## src/rtl/calc_pkg.sv

```systemverilog
// Shared types and field layout for the calculator input sequencer.
package calc_pkg;

  typedef enum logic [1:0] {
    S_A     = 2'd0,
    S_B     = 2'd1,
    S_OP    = 2'd2,
    S_READY = 2'd3
  } state_t;

  localparam int OPND_W = 3;
  localparam int OP_W   = 2;
  localparam int CALC_W = 2 * OPND_W + OP_W;

  typedef enum logic [OP_W-1:0] {
    OP_ADD = 2'd0,
    OP_SUB = 2'd1,
    OP_AND = 2'd2,
    OP_OR  = 2'd3
  } op_t;

  localparam int A_LSB  = 0;
  localparam int B_LSB  = OPND_W;
  localparam int OP_LSB = 2 * OPND_W;

  function automatic logic [CALC_W-1:0] pack_calc(input op_t op,
                                                   input logic [OPND_W-1:0] b,
                                                   input logic [OPND_W-1:0] a);
    logic [CALC_W-1:0] word;
    word = '0;
    word[OP_LSB +: OP_W]  = op;
    word[B_LSB +: OPND_W] = b;
    word[A_LSB +: OPND_W] = a;
    return word;
  endfunction

endpackage

```

## src/rtl/calc_debounce.sv

```systemverilog
// Button conditioner: synchronizer, optional debounce (CALC_SEQ_DEBOUNCE_EN), rising-edge strobe.
module calc_debounce
  import calc_pkg::*;
#(
  parameter int SYNC_STAGES     = 2,
  parameter int DEBOUNCE_CYCLES = 1000
) (
  input  logic clk,
  input  logic rst_n,
  input  logic btn,
  output logic rise
);

  logic [SYNC_STAGES-1:0] sync;
  logic [SYNC_STAGES-1:0] settle;
  logic                   sync_level;
  logic                   level;
  logic                   hist;
  logic                   armed;

  always_ff @(posedge clk or negedge rst_n) begin
    if (!rst_n) begin
      sync   <= '0;
      settle <= '0;
    end else begin
      sync   <= {sync[SYNC_STAGES-2:0], btn};
      settle <= {settle[SYNC_STAGES-2:0], 1'b1};
    end
  end

  assign sync_level = sync[SYNC_STAGES-1];

`ifdef CALC_SEQ_DEBOUNCE_EN
  localparam int CNT_W = 16;
  logic [CNT_W-1:0] cnt;
  logic             deb;

  always_ff @(posedge clk or negedge rst_n) begin
    if (!rst_n) begin
      cnt <= '0;
      deb <= 1'b0;
    end else if (sync_level == deb) begin
      cnt <= '0;
    end else if (cnt == CNT_W'(DEBOUNCE_CYCLES - 1)) begin
      deb <= sync_level;
      cnt <= '0;
    end else begin
      cnt <= cnt + 1'b1;
    end
  end

  assign level = deb;
`else
  localparam int unused_debounce_cycles = DEBOUNCE_CYCLES;
  assign level = sync_level;
`endif

  // A button held through reset must be seen released (once the chain holds
  // post-reset samples) before any rising edge is honoured.
  always_ff @(posedge clk or negedge rst_n) begin
    if (!rst_n) begin
      hist  <= 1'b0;
      armed <= 1'b0;
    end else begin
      hist  <= level;
      armed <= armed | (settle[SYNC_STAGES-1] & ~sync_level);
    end
  end

  assign rise = level & ~hist & armed;

endmodule

```

## src/rtl/calc_input_seq.sv

```systemverilog
// Calculator operand/opcode entry sequencer: A, B, OP captured on successive load presses.
// Optional load-button debounce enabled by defining CALC_SEQ_DEBOUNCE_EN.
module calc_input_seq
  import calc_pkg::*;
#(
  parameter int SYNC_STAGES     = 2,
  parameter int DEBOUNCE_CYCLES = 1000
) (
  input  logic       clk,
  input  logic       rst_n,
  input  logic       ena,
  input  logic [7:0] data_in,
  input  logic       load_btn,
  input  logic       clr_btn,
  output logic [7:0] calc_out,
  output logic       calc_valid,
  output logic [1:0] state
);

  logic                   load_pulse;
  logic [SYNC_STAGES-1:0] clr_sync;
  logic                   clr;
  state_t                 state_q;
  state_t                 state_d;
  logic                   cap_a;
  logic                   cap_b;
  logic                   cap_op;
  logic [OPND_W-1:0]      a;
  logic [OPND_W-1:0]      b;
  logic                   unused_data_bits;

  assign unused_data_bits = ^data_in[7:3];

  calc_debounce #(
    .SYNC_STAGES    (SYNC_STAGES),
    .DEBOUNCE_CYCLES(DEBOUNCE_CYCLES)
  ) u_load_deb (
    .clk  (clk),
    .rst_n(rst_n),
    .btn  (load_btn),
    .rise (load_pulse)
  );

  always_ff @(posedge clk or negedge rst_n) begin
    if (!rst_n) clr_sync <= '0;
    else        clr_sync <= {clr_sync[SYNC_STAGES-2:0], clr_btn};
  end

  assign clr = clr_sync[SYNC_STAGES-1];

  always_ff @(posedge clk or negedge rst_n) begin
    if (!rst_n) state_q <= S_A;
    else        state_q <= state_d;
  end

  // Clear wins over load and ignores ena; a load pulse while disabled is dropped.
  always_comb begin
    state_d = state_q;
    cap_a   = 1'b0;
    cap_b   = 1'b0;
    cap_op  = 1'b0;
    if (clr) begin
      state_d = S_A;
    end else if (ena && load_pulse) begin
      case (state_q)
        S_A:     begin cap_a  = 1'b1; state_d = S_B;     end
        S_B:     begin cap_b  = 1'b1; state_d = S_OP;    end
        S_OP:    begin cap_op = 1'b1; state_d = S_READY; end
        S_READY: begin cap_a  = 1'b1; state_d = S_B;     end
        default: state_d = S_A;
      endcase
    end
  end

  // op has no working copy: it is captured straight into calc_out with a and b.
  always_ff @(posedge clk or negedge rst_n) begin
    if (!rst_n) begin
      a          <= '0;
      b          <= '0;
      calc_out   <= '0;
      calc_valid <= 1'b0;
    end else if (clr) begin
      a          <= '0;
      b          <= '0;
      calc_out   <= '0;
      calc_valid <= 1'b0;
    end else begin
      if (cap_a) begin
        a          <= data_in[OPND_W-1:0];
        calc_valid <= 1'b0;
      end
      if (cap_b) b <= data_in[OPND_W-1:0];
      if (cap_op) begin
        calc_out   <= pack_calc(op_t'(data_in[OP_W-1:0]), b, a);
        calc_valid <= 1'b1;
      end
    end
  end

  assign state = state_q;

endmodule

```

## config.mk

```make
export PLATFORM = asap7
export DESIGN_NAME = calc_input_seq
export DESIGN_NICKNAME = d
export VERILOG_FILES = /design/src/rtl/calc_pkg.sv /design/src/rtl/calc_debounce.sv /design/src/rtl/calc_input_seq.sv
export SDC_FILE = /design/constraint.sdc
export NUM_CORES = 1
export LEC_CHECK = 0
export BUFFER_PORTS_ARGS = -buffer_cell BUFx2_ASAP7_75t_R
export CORE_ASPECT_RATIO = 0.9
export CORE_MARGIN = 3
export CORE_UTILIZATION = 60
export CORNER = BC
export CTS_BUF_LIST = BUFx8_ASAP7_75t_R
export CTS_CLUSTER_SIZE = 25
export DETAILED_ROUTE_END_ITERATION = 16
export HOLD_SLACK_MARGIN = 15.0
export PLACE_DENSITY = 0.86
export SLEW_MARGIN = 20
export SYNTH_ARGS = -nofsm -noshare
export SYNTH_HDL_FRONTEND = slang
export SYNTH_SLANG_ARGS = --single-unit
```

## constraint.sdc

```tcl
# times in ps, capacitances in fF
create_clock -name clk -period 390 [get_ports clk]
set_input_delay 39 -clock clk [delete_from_list [all_inputs] [get_ports clk]]
set_output_delay 39 -clock clk [all_outputs]
set_load 1 [all_outputs]
```

# Word-level counts from Yosys, hierarchy flattened
# Cells that the tools add are included.
# word_totals
reg_bits	25
latchBits	0
mem_bits_rw	0
mem_bits_ro	0
inputBits	13
output_inout_bits	11
elab_cells	48
mem_count	0
# op_classes
addsub	0
n_mul	0
div_mod_pow	0
n_lt_le_gt_ge	0
eq_ne	3
shift	0
mux	21
bitwise_logic	6
n_reduce_logical	8
# ops
operator	n
8-bit two-way mux	2
1-bit two-way mux	12
3-bit two-way mux	4
2-bit nonzero test	4
2-bit one-hot mux with 3 select lines	1
2-bit equality test, second input constant	2
2-bit two-way mux	2
1-bit AND	3
3-bit nonzero test	1
2-bit by 1-bit equality test with 1-bit output, second input constant	1
2-bit logical NOT	1
1-bit inverter	2
2-bit OR reduction	1
1-bit logical AND	1
1-bit OR	1

# Depth between registers and ports, before layout
# Gate-level depths: netlist of the first run.
# logic_depth
depth_word	9
mapped_depth	5
ltp_nobuf	4

# Modules after synthesis
# From an unflattened synthesis of the first run, not the netlist that was laid out.
# hier_totals
cells_unflattened	90
hier_area_um2	15.732
# modules_own_cells
mod	n_inst	cells_per_inst	area_per_inst_um2	seq_area_each_um2
calc_input_seq	1	77	12.874	7.203
calc_debounce	1	13	2.858	2.274

# Least setup slack after synthesis of the first run
# No wires, ideal clock.
# synth_path
path_type	reg2reg
from	register state_q[0], in the netlist state[0]
to	register a[0]
setup_ps	14.7
t_arrival_ps	139.8
required_time_ps	375.3
setup_slack_ps	235.6
path_stages_with_launch	5
n_path_buf	0
synth_period_minus_slack_ps	154.4
path_cell_list	DFFASRHQNx1 XNOR2x1 AND5x2 AND2x2 OA21x2
# synth_between
elab_chain_cells	6
elab_cells_between_ends	7
classes_between	1 x eq/ne; 3 x mux; 3 x reduce/logical
# synth_lines
element	line	rtl
start, declared	calc_input_seq.sv:23	state_t state_q;
start signal, assigned	calc_input_seq.sv:53	else state_q <= state_d;
2-bit equality test or 2-bit logical NOT (tied branches)	calc_input_seq.sv:65	case (state_q)
2-bit OR reduction (no source line) (*)	--	
1-bit two-way mux (*)	calc_input_seq.sv:65	
1-bit two-way mux (*)	calc_input_seq.sv:64	end else if (ena && load_pulse) begin
1-bit two-way mux (*)	calc_input_seq.sv:62	if (clr) begin
2-bit nonzero test (no source line) (*)	--	
end signal, assigned	calc_input_seq.sv:89	a <= data_in[OPND_W-1:0];
end, declared	calc_input_seq.sv:28	logic [OPND_W-1:0] a;
# Every way passes the cells marked *; elsewhere a longest branch is shown, timed or not.
# A chain may end at the register's enable or synchronous reset.

# Worst setup path after layout of the first run
# layout_path
from	register state_q[1], in the netlist state[1]
to	register a[0]
# Same word-level chain as after synthesis.

==> out/qor_table.md, run 1 <==
| Group | Parameter | This run |
| --- | --- | --- |
| status | Result of the run | finished, final reports clean |
| grt | Maximum number of pins on one net before global-route repair | 26 |
| timing | Final-report max-slew violation count | 0 |
| worst setup path | Worst-path fanout max | 11 |
| detailed routing | Via/cell ratio | 5.78 |
| place | Post-DP HPWL | 238 um |
| layout | Core occupancy in the finished layout | 0.811 |
| hold path | Tightest Hold Check Type | in -> reg |
| detailed routing | Post-detailed-route count of antenna-violating nets | 0 |
| yosys | Avg Synthesized Cell Area | 0.164 sq um |
| yosys | Dominant cells by area after synthesis | DFFASRHQNx1_ASAP7_75t_R 57%, OA211x2_ASAP7_75t_R 5.6%, INVx1_ASAP7_75t_R 5.0% |
| cts | Clock tree from TritonCTS | done |
| layout | Number of nets in the final layout | 164 |
| hold path | Start point of the worst hold path | data_in[0] |
| worst setup path | Nature of the critical path endpoint | register |
| cts | Max Buffers Root-to-Sink | 2 |
| detailed routing | Wire length reported by the detailed router | 309 um |
| detailed routing | DR iter-0 viols | 22 |
| yosys | Compound-gate portion of the synthesized area | 0.195 |
| timing | RSZ-0062 raised after global routing | no |
| yosys | Simple-gate share of the synthesized area | 0.129 |
| place | Weighted congestion at the end of routability-driven global placement | 0.474 |
| timing | Remaining max-slew budget at the tightest pin | 0.719 |
| floorplan | Row count | 17 |
| layout | Layout Cell Area excl Fill | 20.5 sq um |
| worst setup path | Arrival time at the worst endpoint | 217 ps |
| yosys | Xor-xnor portion of the synthesized cell area | 0.0106 |
| timing | Peak clock frequency supported by timing | 5.13 GHz |
| cts | Number of H-tree levels | 1 |
| grt | Vias in the first global route | 1011 |
| timing | PnR worst setup slack | 195 ps |
| detailed routing | Vias | 1063 |
| cts | Post-CTS repair timing setup buffer count | 0 |
| yosys | Largest area contributor in the netlist | DFFASRHQNx1_ASAP7_75t_R |
| place | Worst setup timing slack at the placement stage | 196 ps |
| timing | Setup Viol. Count Final | 0 |
| power and ir drop | Total power divided by cell area | 7060 mW/mm^2 |
| yosys | Flop and latch count out of synthesis | 25 |
| worst setup path | Register-to-register setup slack | 195 ps |
| grt | Global-route wire length before repair | 499 um |
| timing | Hold Vio Cnt, Final | 0 |
| place | Placed inst area | 19.6 sq um |
| cts | Clk sinks | 25 |
| floorplan | Die area | 127 sq um |
| power and ir drop | Static leakage | 0.00952 uW |
| worst setup path | Worst setup path startpoint | state[1]$_DFFE_PN0P_ |
| yosys | Synth Warn # | 1 |
| timing | Final min period | 195 ps |
| worst setup path | Required arrival time at the worst endpoint | 412 ps |
| cts | Register clock-pin slew on the reported worst setup and hold paths | 13 ps |
| cts | Worst-Skew Late Latency | 34 ps |
| timing | Final total negative setup slack | 0 ps |
| yosys | Combinational family with the most area after synthesis | compound AO/OA/AOI/OAI gates |
| grt | GRT overflow | 0 |
| layout | Fill count | 117 |
| timing | Period utilisation layout | 0.500 |
| floorplan | Count of boundary I/O pins | 24 |
| cts | Count of hold buffers inserted by post-cts repair | 4 |
| detailed routing | Routed WL per cell | 1.68 um |
| place | Port bufs | 18 |
| detailed routing | 1st-pass router iterations | 2 |
| cts | Number of instances resized during post-cts repair | 0 |
| grt | GRT Resource Usage Total | 0.0304 |
| run | Max-cap violations | 0 |
| yosys | Sequential element share of the synthesized area | 0.573 |
| yosys | Post-Syn Instances | 101 |
| worst setup path | Kind of start point of the critical path | register |
| floorplan | Initial Utilization | 0.655 |
| layout | Total area of multi-input combinational cells | 5.53 sq um |
| yosys | Adder-cell share of the synthesized area | 0 |
| timing | Transition at the pin with the smallest max-transition slack | 89.8 ps |
| detailed routing | Number of DRC violations after detailed routing | 0 |
| power and ir drop | VDD IR-drop max | 4.39 mV |
| floorplan | Core Region | 25.3 sq um |
| cts | Cell at the root of the clock tree | BUFx8_ASAP7_75t_R |
| worst setup path | Startpoint of the worst register-to-register path | state[1]$_DFFE_PN0P_ |
| floorplan | Vertical extent of the die | 11.0 um |
| floorplan | X dimension of the die | 11.5 um |
| cts | Number of clock buffers inserted by TritonCTS | 3 |
| worst setup path | Type of the worst setup path | reg -> reg |
| yosys | Post-synth top area share | 0.573 |
| timing | Worst-case clock skew | 0.860 ps |
| layout | Layout cell share with drive strength beyond 1 | 0.360 |
| yosys | Post-synthesis instance area | 16.5 sq um |
| layout | Seq. cell area | 9.48 sq um |
| layout | Number of diodes | 0 |
| yosys | Count of cell types in the netlist | 25 |
| layout | Layout overhead on the synthesized area | 24.0% |
metal layers:
metal,vias up,routed length [um],global-route usage
M7,-,0,0
M6,0,0,0
M5,0,14,0.0132
M4,15,36,0.0161
M3,73,161,0.0581
M2,579,97,0.0611
M1,396,-,-
where the power goes:
| part | total, uW | internal, uW | switching (uW) |
|---|---|---|---|
| Sequential | 66.1 | 63.4 | 2.66 |
| Clock | 65.0 | 35.6 | 29.3 |
| Combinational | 13.7 | 4.96 | 8.76 |
| Total | 145 | 104 | 40.7 |
metrics by stage:
stage	instances	hold slack, ps	total power, uW
floorplan	126	22.1	75.7
global placement	175	30.9	79.8
detailed placement	175	31.1	80.0
CTS	183	16.3	144
global route	184	21.3	148
finish	184	21.1	145
cell usage in the layout, fill, tap and decap left out:
cell type	instances
OA211x2_ASAP7_75t_R	8
AOI211x1_ASAP7_75t_R	1
BUFx8_ASAP7_75t_R	3
OAI21x1_ASAP7_75t_R	1
AOI21x1_ASAP7_75t_R	5
AND4x2_ASAP7_75t_R	1
NAND2x1_ASAP7_75t_R	2
AND2x2_ASAP7_75t_R	3
INVx3_ASAP7_75t_R	2
BUFx2_ASAP7_75t_R	23
INVx1_ASAP7_75t_R	20
OA21x2_ASAP7_75t_R	6
DFFASRHQNx1_ASAP7_75t_R	25
AND3x1_ASAP7_75t_R	4
NAND2x2_ASAP7_75t_R	1
AO21x1_ASAP7_75t_R	8
TIEHIx1_ASAP7_75t_R	26
AND2x4_ASAP7_75t_R	1
XNOR2x1_ASAP7_75t_R	1
NOR2x1_ASAP7_75t_R	3
AO21x2_ASAP7_75t_R	1
INVx2_ASAP7_75t_R	1
OR2x2_ASAP7_75t_R	1
INVx5_ASAP7_75t_R	1
AND5x2_ASAP7_75t_R	2
path summary, 6_finish.rpt:
| path | depth (start not counted) | endpoint |
|---|---|---|
| setup / recovery | 4 | a[0]$_DFFE_PN0P_ |
| hold / removal | 2 | calc_out[6]$_DFFE_PN0P_ |
| setup reg to reg | 4 | a[0]$_DFFE_PN0P_ |
| hold reg to reg | 1 | clr_sync[1]$_DFF_PN0_ |
| max in group asynchronous | 2 | b[2]$_DFFE_PN0P_ |
| min in group asynchronous | 2 | calc_out[5]$_DFFE_PN0P_ |
state kept, by name, indices dropped and copies added, names as in the netlist:
signal / cells
calc_out: 8
a: 3
b: 3
clr_sync: 2
state: 2
u_load_deb.settle: 2
u_load_deb.sync: 2
calc_valid: 1
u_load_deb.armed: 1
u_load_deb.hist: 1
logic make-up after synthesis:
logic type                count (synthesis)
DFF                                      25
AOI/OAI and AO/OA                        30
xor gates and xnor gates                  1
other                                     1
and+or+nand+nor                          18
buffers and inverters                    26
cell usage after synthesis:
cell type                count
AND5x2_ASAP7_75t_R           2
INVx1_ASAP7_75t_R           19
AND2x2_ASAP7_75t_R           3
BUFx6f_ASAP7_75t_R           2
NOR2x1_ASAP7_75t_R           3
OA211x2_ASAP7_75t_R          8
AO21x1_ASAP7_75t_R           8
NAND2x1_ASAP7_75t_R          2
OR2x2_ASAP7_75t_R            1
TIEHIx1_ASAP7_75t_R          1
AO21x2_ASAP7_75t_R           1
INVx5_ASAP7_75t_R            1
AND4x2_ASAP7_75t_R           1
OA21x2_ASAP7_75t_R           6
XNOR2x1_ASAP7_75t_R          1
NAND2x2_ASAP7_75t_R          1
AOI211x1_ASAP7_75t_R         1
AND2x4_ASAP7_75t_R           1
AOI21x1_ASAP7_75t_R          5
BUFx2_ASAP7_75t_R            1
INVx2_ASAP7_75t_R            1
INVx3_ASAP7_75t_R            2
DFFASRHQNx1_ASAP7_75t_R     25
OAI21x1_ASAP7_75t_R          1
AND3x1_ASAP7_75t_R           4
worst max-delay path, cell delays in order, from the launching register on:
cell	delay, ps
DFFASRHQNx1_ASAP7_75t_R	79
XNOR2x1_ASAP7_75t_R	29
AND5x2_ASAP7_75t_R	39
AND2x2_ASAP7_75t_R	19
OA21x2_ASAP7_75t_R	15
area by class of cell:
cell class / instances / area share
Tap cell: 34 / 0.0483
Inverter: 23 / 0.0554
Tie cell: 26 / 0.0554
Multi-Input combinational cell: 49 / 0.269
Clock buffer: 3 / 0.0256
Clock inverter: 1 / 0.00213
Sequential cell: 25 / 0.462
Timing Repair Buffer: 23 / 0.0817
No activity file was read; power rests on OpenSTA's default activity.
==> run 2: changes to the inputs <==
CORE_UTILIZATION = 57   (was 60)
PLACE_DENSITY = 0.83   (was 0.86)
clock period = 190 ps   (was 390 ps; I/O delays follow)
==> run 2 against run 1 <==
  * First-iteration DRC count is 41% lower
  * Total power is 110% higher
  * Via count is 0.38% higher
  * Sequential cell count stayed put
  * Non-clock buffer count is 9 higher
  * Setup slack worse by 170 ps
  * Clock power is 100% higher
  * Combinational power is 140% higher
  * Fmax is 20% higher
  * Clock skew is 0.43 ps higher
  * Critical path type unchanged
  * Global-route usage is 0.25 points lower
  * Sequential power is 100% higher
  * Highest routed layer unchanged
==> out/qor_table.md, run 2 (synthesized netlist as in run 1, its figures left out) <==
| Group | Parameter | This run |
| --- | --- | --- |
| detailed routing | Number of DRC violations after detailed routing | 0 |
| worst setup path | Path depth of the worst reg2reg path | 4 |
| layout | Register containing the most flip-flops in the final layout | calc_out |
| layout | Layout overhead on the synthesized area | 28.5% |
| worst setup path | Worst setup path end | a[2]$_DFFE_PN0P_ |
| cts | Number of H-tree levels | 1 |
| timing | Final total negative setup slack | 0 ps |
| cts | Cell at the root of the clock tree | BUFx8_ASAP7_75t_R |
| place | Post-DP HPWL | 222 um |
| layout | Number of diodes | 0 |
| cts | Number of instances resized during post-cts repair | 0 |
| timing | Transition at the pin with the smallest max-transition slack | 83.0 ps |
| detailed routing | Post-detailed-route count of antenna-violating nets | 0 |
| floorplan | Core Region | 27.3 sq um |
| place | Worst setup timing slack at the placement stage | 28.6 ps |
| floorplan | Count of boundary I/O pins | 24 |
| cts | Worst-Skew Late Latency | 34 ps |
| cts | Clock tree from TritonCTS | done |
| power and ir drop | Total power divided by cell area | 14100 mW/mm^2 |
| grt | Vias in the first global route | 979 |
| layout | Highest-count cells in the layout ignoring fill and taps | 30 x BUFx2_ASAP7_75t_R, 26 x TIEHIx1_ASAP7_75t_R, 25 x DFFASRHQNx1_ASAP7_75t_R, 20 x INVx1_ASAP7_75t_R |
| place | Weighted congestion at the end of routability-driven global placement | 0.462 |
| timing | Final-report max-slew violation count | 0 |
| hold path | Tightest Hold Check Type | in -> async |
| layout | Largest register FFs | 8 |
| worst setup path | Kind of start point of the critical path | register |
| run | Max-cap violations | 0 |
| layout | Registers with the most flip-flops | calc_out: 8 flops, a: 3 flops, b: 3 flops |
| place | Port bufs | 18 |
| layout | Number of nets in the final layout | 173 |
| grt | GRT Resource Usage Total | 0.0279 |
| floorplan | Row count | 18 |
| floorplan | X dimension of the die | 11.7 um |
| detailed routing | 1st-pass router iterations | 2 |
| timing | Setup Viol. Count Final | 0 |
| place | Placed inst area | 19.8 sq um |
| power and ir drop | Static leakage | 0.0100 uW |
| timing | Final min period | 163 ps |
| worst setup path | Type of the worst setup path | reg -> reg |
| floorplan | Die area | 130 sq um |
| timing | Period utilisation layout | 0.858 |
| cts | Register clock-pin slew on the reported worst setup and hold paths | 13 ps |
| timing | RSZ-0062 raised after global routing | no |
| grt | Maximum number of pins on one net before global-route repair | 26 |
| worst setup path | Arrival time at the worst endpoint | 185 ps |
| detailed routing | Wire length reported by the detailed router | 289 um |
| detailed routing | Vias | 1067 |
| power and ir drop | VDD IR-drop max | 7.91 mV |
| detailed routing | DR iter-0 viols | 13 |
| power and ir drop | Total power after layout | 300 uW |
| cts | Clk sinks | 25 |
| timing | Hold Vio Cnt, Final | 0 |
| cts | Number of clock buffers inserted by TritonCTS | 3 |
| timing | Peak clock frequency supported by timing | 6.13 GHz |
| timing | PnR worst setup slack | 26.9 ps |
| worst setup path | Terminus of the critical flop-to-flop path | a[2]$_DFFE_PN0P_ |
| grt | GRT overflow | 0 |
| worst setup path | Worst-path fanout max | 6 |
| cts | Max Buffers Root-to-Sink | 2 |
| worst setup path | Register-to-register setup slack | 27 ps |
| detailed routing | Via/cell ratio | 5.47 |
| worst setup path | Nature of the critical path endpoint | register |
| layout | Layout cell share with drive strength beyond 1 | 0.396 |
| layout | Most frequent standard cell in the layout excluding fill and tap cells | BUFx2_ASAP7_75t_R |
| timing | Remaining max-slew budget at the tightest pin | 0.740 |
| layout | Layout Cell Area excl Fill | 21.3 sq um |
| floorplan | Initial Utilization | 0.606 |
| timing | Worst-case clock skew | 1.29 ps |
| grt | Global-route wire length before repair | 459 um |
| status | Result of the run | finished, final reports clean |
| worst setup path | Required arrival time at the worst endpoint | 212 ps |
| floorplan | Vertical extent of the die | 11.1 um |
| detailed routing | Routed WL per cell | 1.48 um |
| worst setup path | Startpoint of the worst register-to-register path | state[0]$_DFFE_PN0P_ |
| worst setup path | Worst setup path startpoint | state[0]$_DFFE_PN0P_ |
## run 2: changes by cell type in the layout (fill, tap and decap cells not counted)
cell               previous run  this run
BUFx3_ASAP7_75t_R             0         2
BUFx2_ASAP7_75t_R            23        30
## run 2: layout make-up
type	count	area (sq um)
flip-flops and latches	25	9.48
fillers	147	6.04
multi-input cells	49	5.53
repair buffers	32	2.36
inverters	23	1.14
tie cells	26	1.14
well taps	36	1.05
clock buffers	3	0.525
clock inverters	1	0.0437
## run 2: layer usage
layer,GRT usage,vias up,wire (um)
M1,-,414,-
M2,0.0587,577,103
M3,0.0502,61,138
M4,0.0166,15,34
M5,0.0115,0,12
M6,0,0,0
M7,0,-,0
## run 2: critical path: stages (launching register included)
cell	delay (ps)
DFFASRHQNx1_ASAP7_75t_R	55
XNOR2x1_ASAP7_75t_R	20
AND5x2_ASAP7_75t_R	38
AND2x2_ASAP7_75t_R	19
OA21x2_ASAP7_75t_R	15
## run 2: worst min-delay path by stage
stage / start / endpoint / slack, ps / cells after the start
5_1_grt: clr_btn / clr_sync[0]$_DFF_PN0_ / 18 / 4
4_1_cts: data_in[1] / calc_out[7]$_DFFE_PN0P_ / 18 / 3
2_1_floorplan: rst_n / a[0]$_DFFE_PN0P_ / 2 / 0
6_report: rst_n / calc_out[2]$_DFFE_PN0P_ / 15 / 3
3_3_place_gp: load_btn / u_load_deb.sync[0]$_DFF_PN0_ / 20 / 1
3_5_place_dp: load_btn / u_load_deb.sync[0]$_DFF_PN0_ / 20 / 1
## run 2: power breakdown
group / switching, uW / internal, uW
combinational: 19.7 / 13.1
sequential: 4.39 / 130
clock: 59.2 / 73.1
total: 83.2 / 216
## run 2: timing repair
action / CTS / global route
setup buffers: 0 / 0
hold buffers: 12 / 0
endpoints found under the hold margin: 35 / 0
## run 2: per-stage QoR
stage / instances / util / hold slack (ps)
after global routing: 195 / 0.779 / 17.6
after detailed placement: 179 / 0.726 / 20.2
after floorplan: 126 / - / 2.10
after global placement: 179 / 0.726 / 20.1
final: 195 / 0.779 / 15.1
after CTS: 195 / 0.779 / 17.6
==> run 3: changes to the inputs <==
CELL_PAD_IN_SITES_DETAIL_PLACEMENT = 1   (was default)
CELL_PAD_IN_SITES_GLOBAL_PLACEMENT = 1   (was default)
CORE_UTILIZATION = 46   (was 57)
PLACE_DENSITY = default   (was 0.83)
PLACE_DENSITY_LB_ADDON = 0.1   (was default)
==> run 3 against run 2 <==
  * Clock power grew 8%
  * Via count grew 2.0%
  * Sequential power is essentially flat
  * Critical path depth is the same
  * First-iteration DRC count grew 130%
  * Cell count grew 2.1%
  * Sequential cell count is the same
==> out/qor_table.md, run 3 (synthesized netlist as in run 1, its figures left out) <==
| Group | Parameter | This run |
| --- | --- | --- |
| grt | GRT overflow | 0 |
| detailed routing | Vias | 1088 |
| detailed routing | Number of DRC violations after detailed routing | 0 |
| grt | Maximum number of pins on one net before global-route repair | 26 |
| detailed routing | Post-detailed-route count of antenna-violating nets | 0 |
| worst setup path | Required arrival time at the worst endpoint | 213 ps |
| layout | Register containing the most flip-flops in the final layout | calc_out |
| place | Post-DP HPWL | 244 um |
| run | Max-cap violations | 0 |
| timing | Transition at the pin with the smallest max-transition slack | 79.0 ps |
| floorplan | X dimension of the die | 12.3 um |
| floorplan | Core Region | 33.8 sq um |
| layout | Fill count | 259 |
| layout | Number of nets in the final layout | 173 |
| floorplan | Count of boundary I/O pins | 24 |
| worst setup path | Register-to-register setup slack | 26 ps |
| layout | Largest register FFs | 8 |
| cts | Worst-Skew Late Latency | 35 ps |
| timing | Final-report max-slew violation count | 0 |
| layout | Highest-count cells in the layout ignoring fill and taps | 30 x BUFx2_ASAP7_75t_R, 26 x TIEHIx1_ASAP7_75t_R, 25 x DFFASRHQNx1_ASAP7_75t_R, 19 x INVx1_ASAP7_75t_R |
| grt | Global-route layer with the greatest usage | M2 |
| status | Result of the run | finished, final reports clean |
| timing | Remaining max-slew budget at the tightest pin | 0.753 |
| layout | Most frequent standard cell in the layout excluding fill and tap cells | BUFx2_ASAP7_75t_R |
| cts | Number of H-tree levels | 1 |
| detailed routing | Routed WL per cell | 1.70 um |
| layout | Number of diodes | 0 |
| place | Port bufs | 18 |
| timing | Period utilisation layout | 0.863 |
| worst setup path | Arrival time at the worst endpoint | 187 ps |
| cts | Max Buffers Root-to-Sink | 2 |
| detailed routing | 1st-pass router iterations | 3 |
| place | Weighted congestion at the end of routability-driven global placement | 0.479 |
| cts | Cell at the root of the clock tree | BUFx8_ASAP7_75t_R |
| cts | Clock tree from TritonCTS | done |
| timing | RSZ-0062 raised after global routing | no |
| timing | Final min period | 164 ps |
| worst setup path | Kind of start point of the critical path | register |
| worst setup path | Nature of the critical path endpoint | register |
| timing | Peak clock frequency supported by timing | 6.10 GHz |
| power and ir drop | VDD IR-drop max | 5.52 mV |
| detailed routing | DR iter-0 viols | 30 |
| floorplan | Die area | 144 sq um |
| timing | Worst hold slack after final layout | 15.9 ps |
| layout | Registers with the most flip-flops | calc_out: 8 flops, a: 3 flops, b: 3 flops |
| timing | Final total negative setup slack | 0 ps |
| power and ir drop | Total power after layout | 310 uW |
| power and ir drop | Total power divided by cell area | 14500 mW/mm^2 |
| floorplan | Initial Utilization | 0.489 |
| floorplan | Vertical extent of the die | 11.7 um |
| floorplan | Row count | 20 |
| timing | Worst-case clock skew | 1.91 ps |
| hold path | Tightest Hold Check Type | in -> async |
| layout | Layout overhead on the synthesized area | 29.4% |
| timing | Setup Viol. Count Final | 0 |
| cts | Post-CTS repair timing setup buffer count | 0 |
| power and ir drop | Static leakage | 0.0101 uW |
| cts | Register clock-pin slew on the reported worst setup and hold paths | 14 ps |
| grt | GRT Resource Usage Total | 0.0294 |
| grt | Global routing usage on M2 | 0.0596 |
| cts | Clk sinks | 25 |
| worst setup path | Type of the worst setup path | reg -> reg |
| grt | M3 track demand over resource in global routing | 0.0590 |
| grt | Global-route wire length before repair | 537 um |
| grt | Vias in the first global route | 1069 |
| cts | Number of clock buffers inserted by TritonCTS | 3 |
| layout | Layout cell share with drive strength beyond 1 | 0.403 |
| timing | Hold Vio Cnt, Final | 0 |
| grt | Fraction of M4 tracks used by global routing | 0.0158 |
| detailed routing | Wire length reported by the detailed router | 339 um |
| detailed routing | Via/cell ratio | 5.47 |
| worst setup path | Worst-path fanout max | 6 |
-- run 3: changes by cell type in the layout (fill, tap and decap cells not counted) --
cell,change
INVx1_ASAP7_75t_R,-1
INVx4_ASAP7_75t_R,+1
-- run 3: cell type report --
cell class / instances / area (sq um) / share of cell area
Sequential cell: 25 / 9.48 / 0.442
Multi-Input combinational cell: 49 / 5.53 / 0.258
Timing Repair Buffer: 32 / 2.36 / 0.110
Tap cell: 40 / 1.17 / 0.0545
Inverter: 23 / 1.14 / 0.0531
Tie cell: 26 / 1.14 / 0.0531
Clock buffer: 3 / 0.525 / 0.0245
Clock inverter: 1 / 0.0875 / 0.00408
-- run 3: report_power, final --
part	switching (uW)	internal, uW	total [uW]
sequential	4.20	130	134
clock	67.4	75.2	143
combinational	20.6	13.1	33.7
total	92.2	218	310
-- run 3: worst paths after layout --
check,start,end,cells after the start
min in group clk,data_in[1],calc_out[7]$_DFFE_PN0P_,3
max in group asynchronous,rst_n,a[0]$_DFFE_PN0P_,3
setup / recovery,state[0]$_DFFE_PN0P_,a[0]$_DFFE_PN0P_,4
hold reg to reg,u_load_deb.sync[0]$_DFF_PN0_,u_load_deb.sync[1]$_DFF_PN0_,1
hold / removal,rst_n,state[1]$_DFFE_PN0P_,3
setup reg to reg,state[0]$_DFFE_PN0P_,a[0]$_DFFE_PN0P_,4
-- run 3: per-layer routing --
layer  wire length (um)  part of all wire  up-vias
M7                    0                 0        -
M6                    0                 0        0
M2                  119              0.35      608
M4                   39              0.12       13
M3                  169              0.50       53
M1                    -                 -      414
M5                   10             0.029        0
-- run 3: per-stage QoR --
| step | area [sq um] | worst slack, ps | cells | utilization |
|---|---|---|---|---|
| after floorplan | 17.6 | 35.6 | 126 | - |
| after global placement | 19.9 | 29.4 | 183 | 0.589 |
| after detailed placement | 19.9 | 29.2 | 183 | 0.589 |
| after CTS | 21.4 | 26.0 | 199 | 0.633 |
| after global routing | 21.4 | 21.4 | 199 | 0.633 |
| final | 21.4 | 26.0 | 199 | 0.633 |
-- run 3: worst max-delay path, stage by stage, from the launching register on --
cell and delay, ps:
DFFASRHQNx1_ASAP7_75t_R 56, XNOR2x1_ASAP7_75t_R 21, AND5x2_ASAP7_75t_R 38, AND2x2_ASAP7_75t_R 19, OA21x2_ASAP7_75t_R 15
-- run 3: repair_timing --
action	4_1_cts	5_1_grt
endpoints found under the hold margin	35	0
endpoints found under the setup margin	0	0
gates resized for setup	0	0
hold buffers	12	0
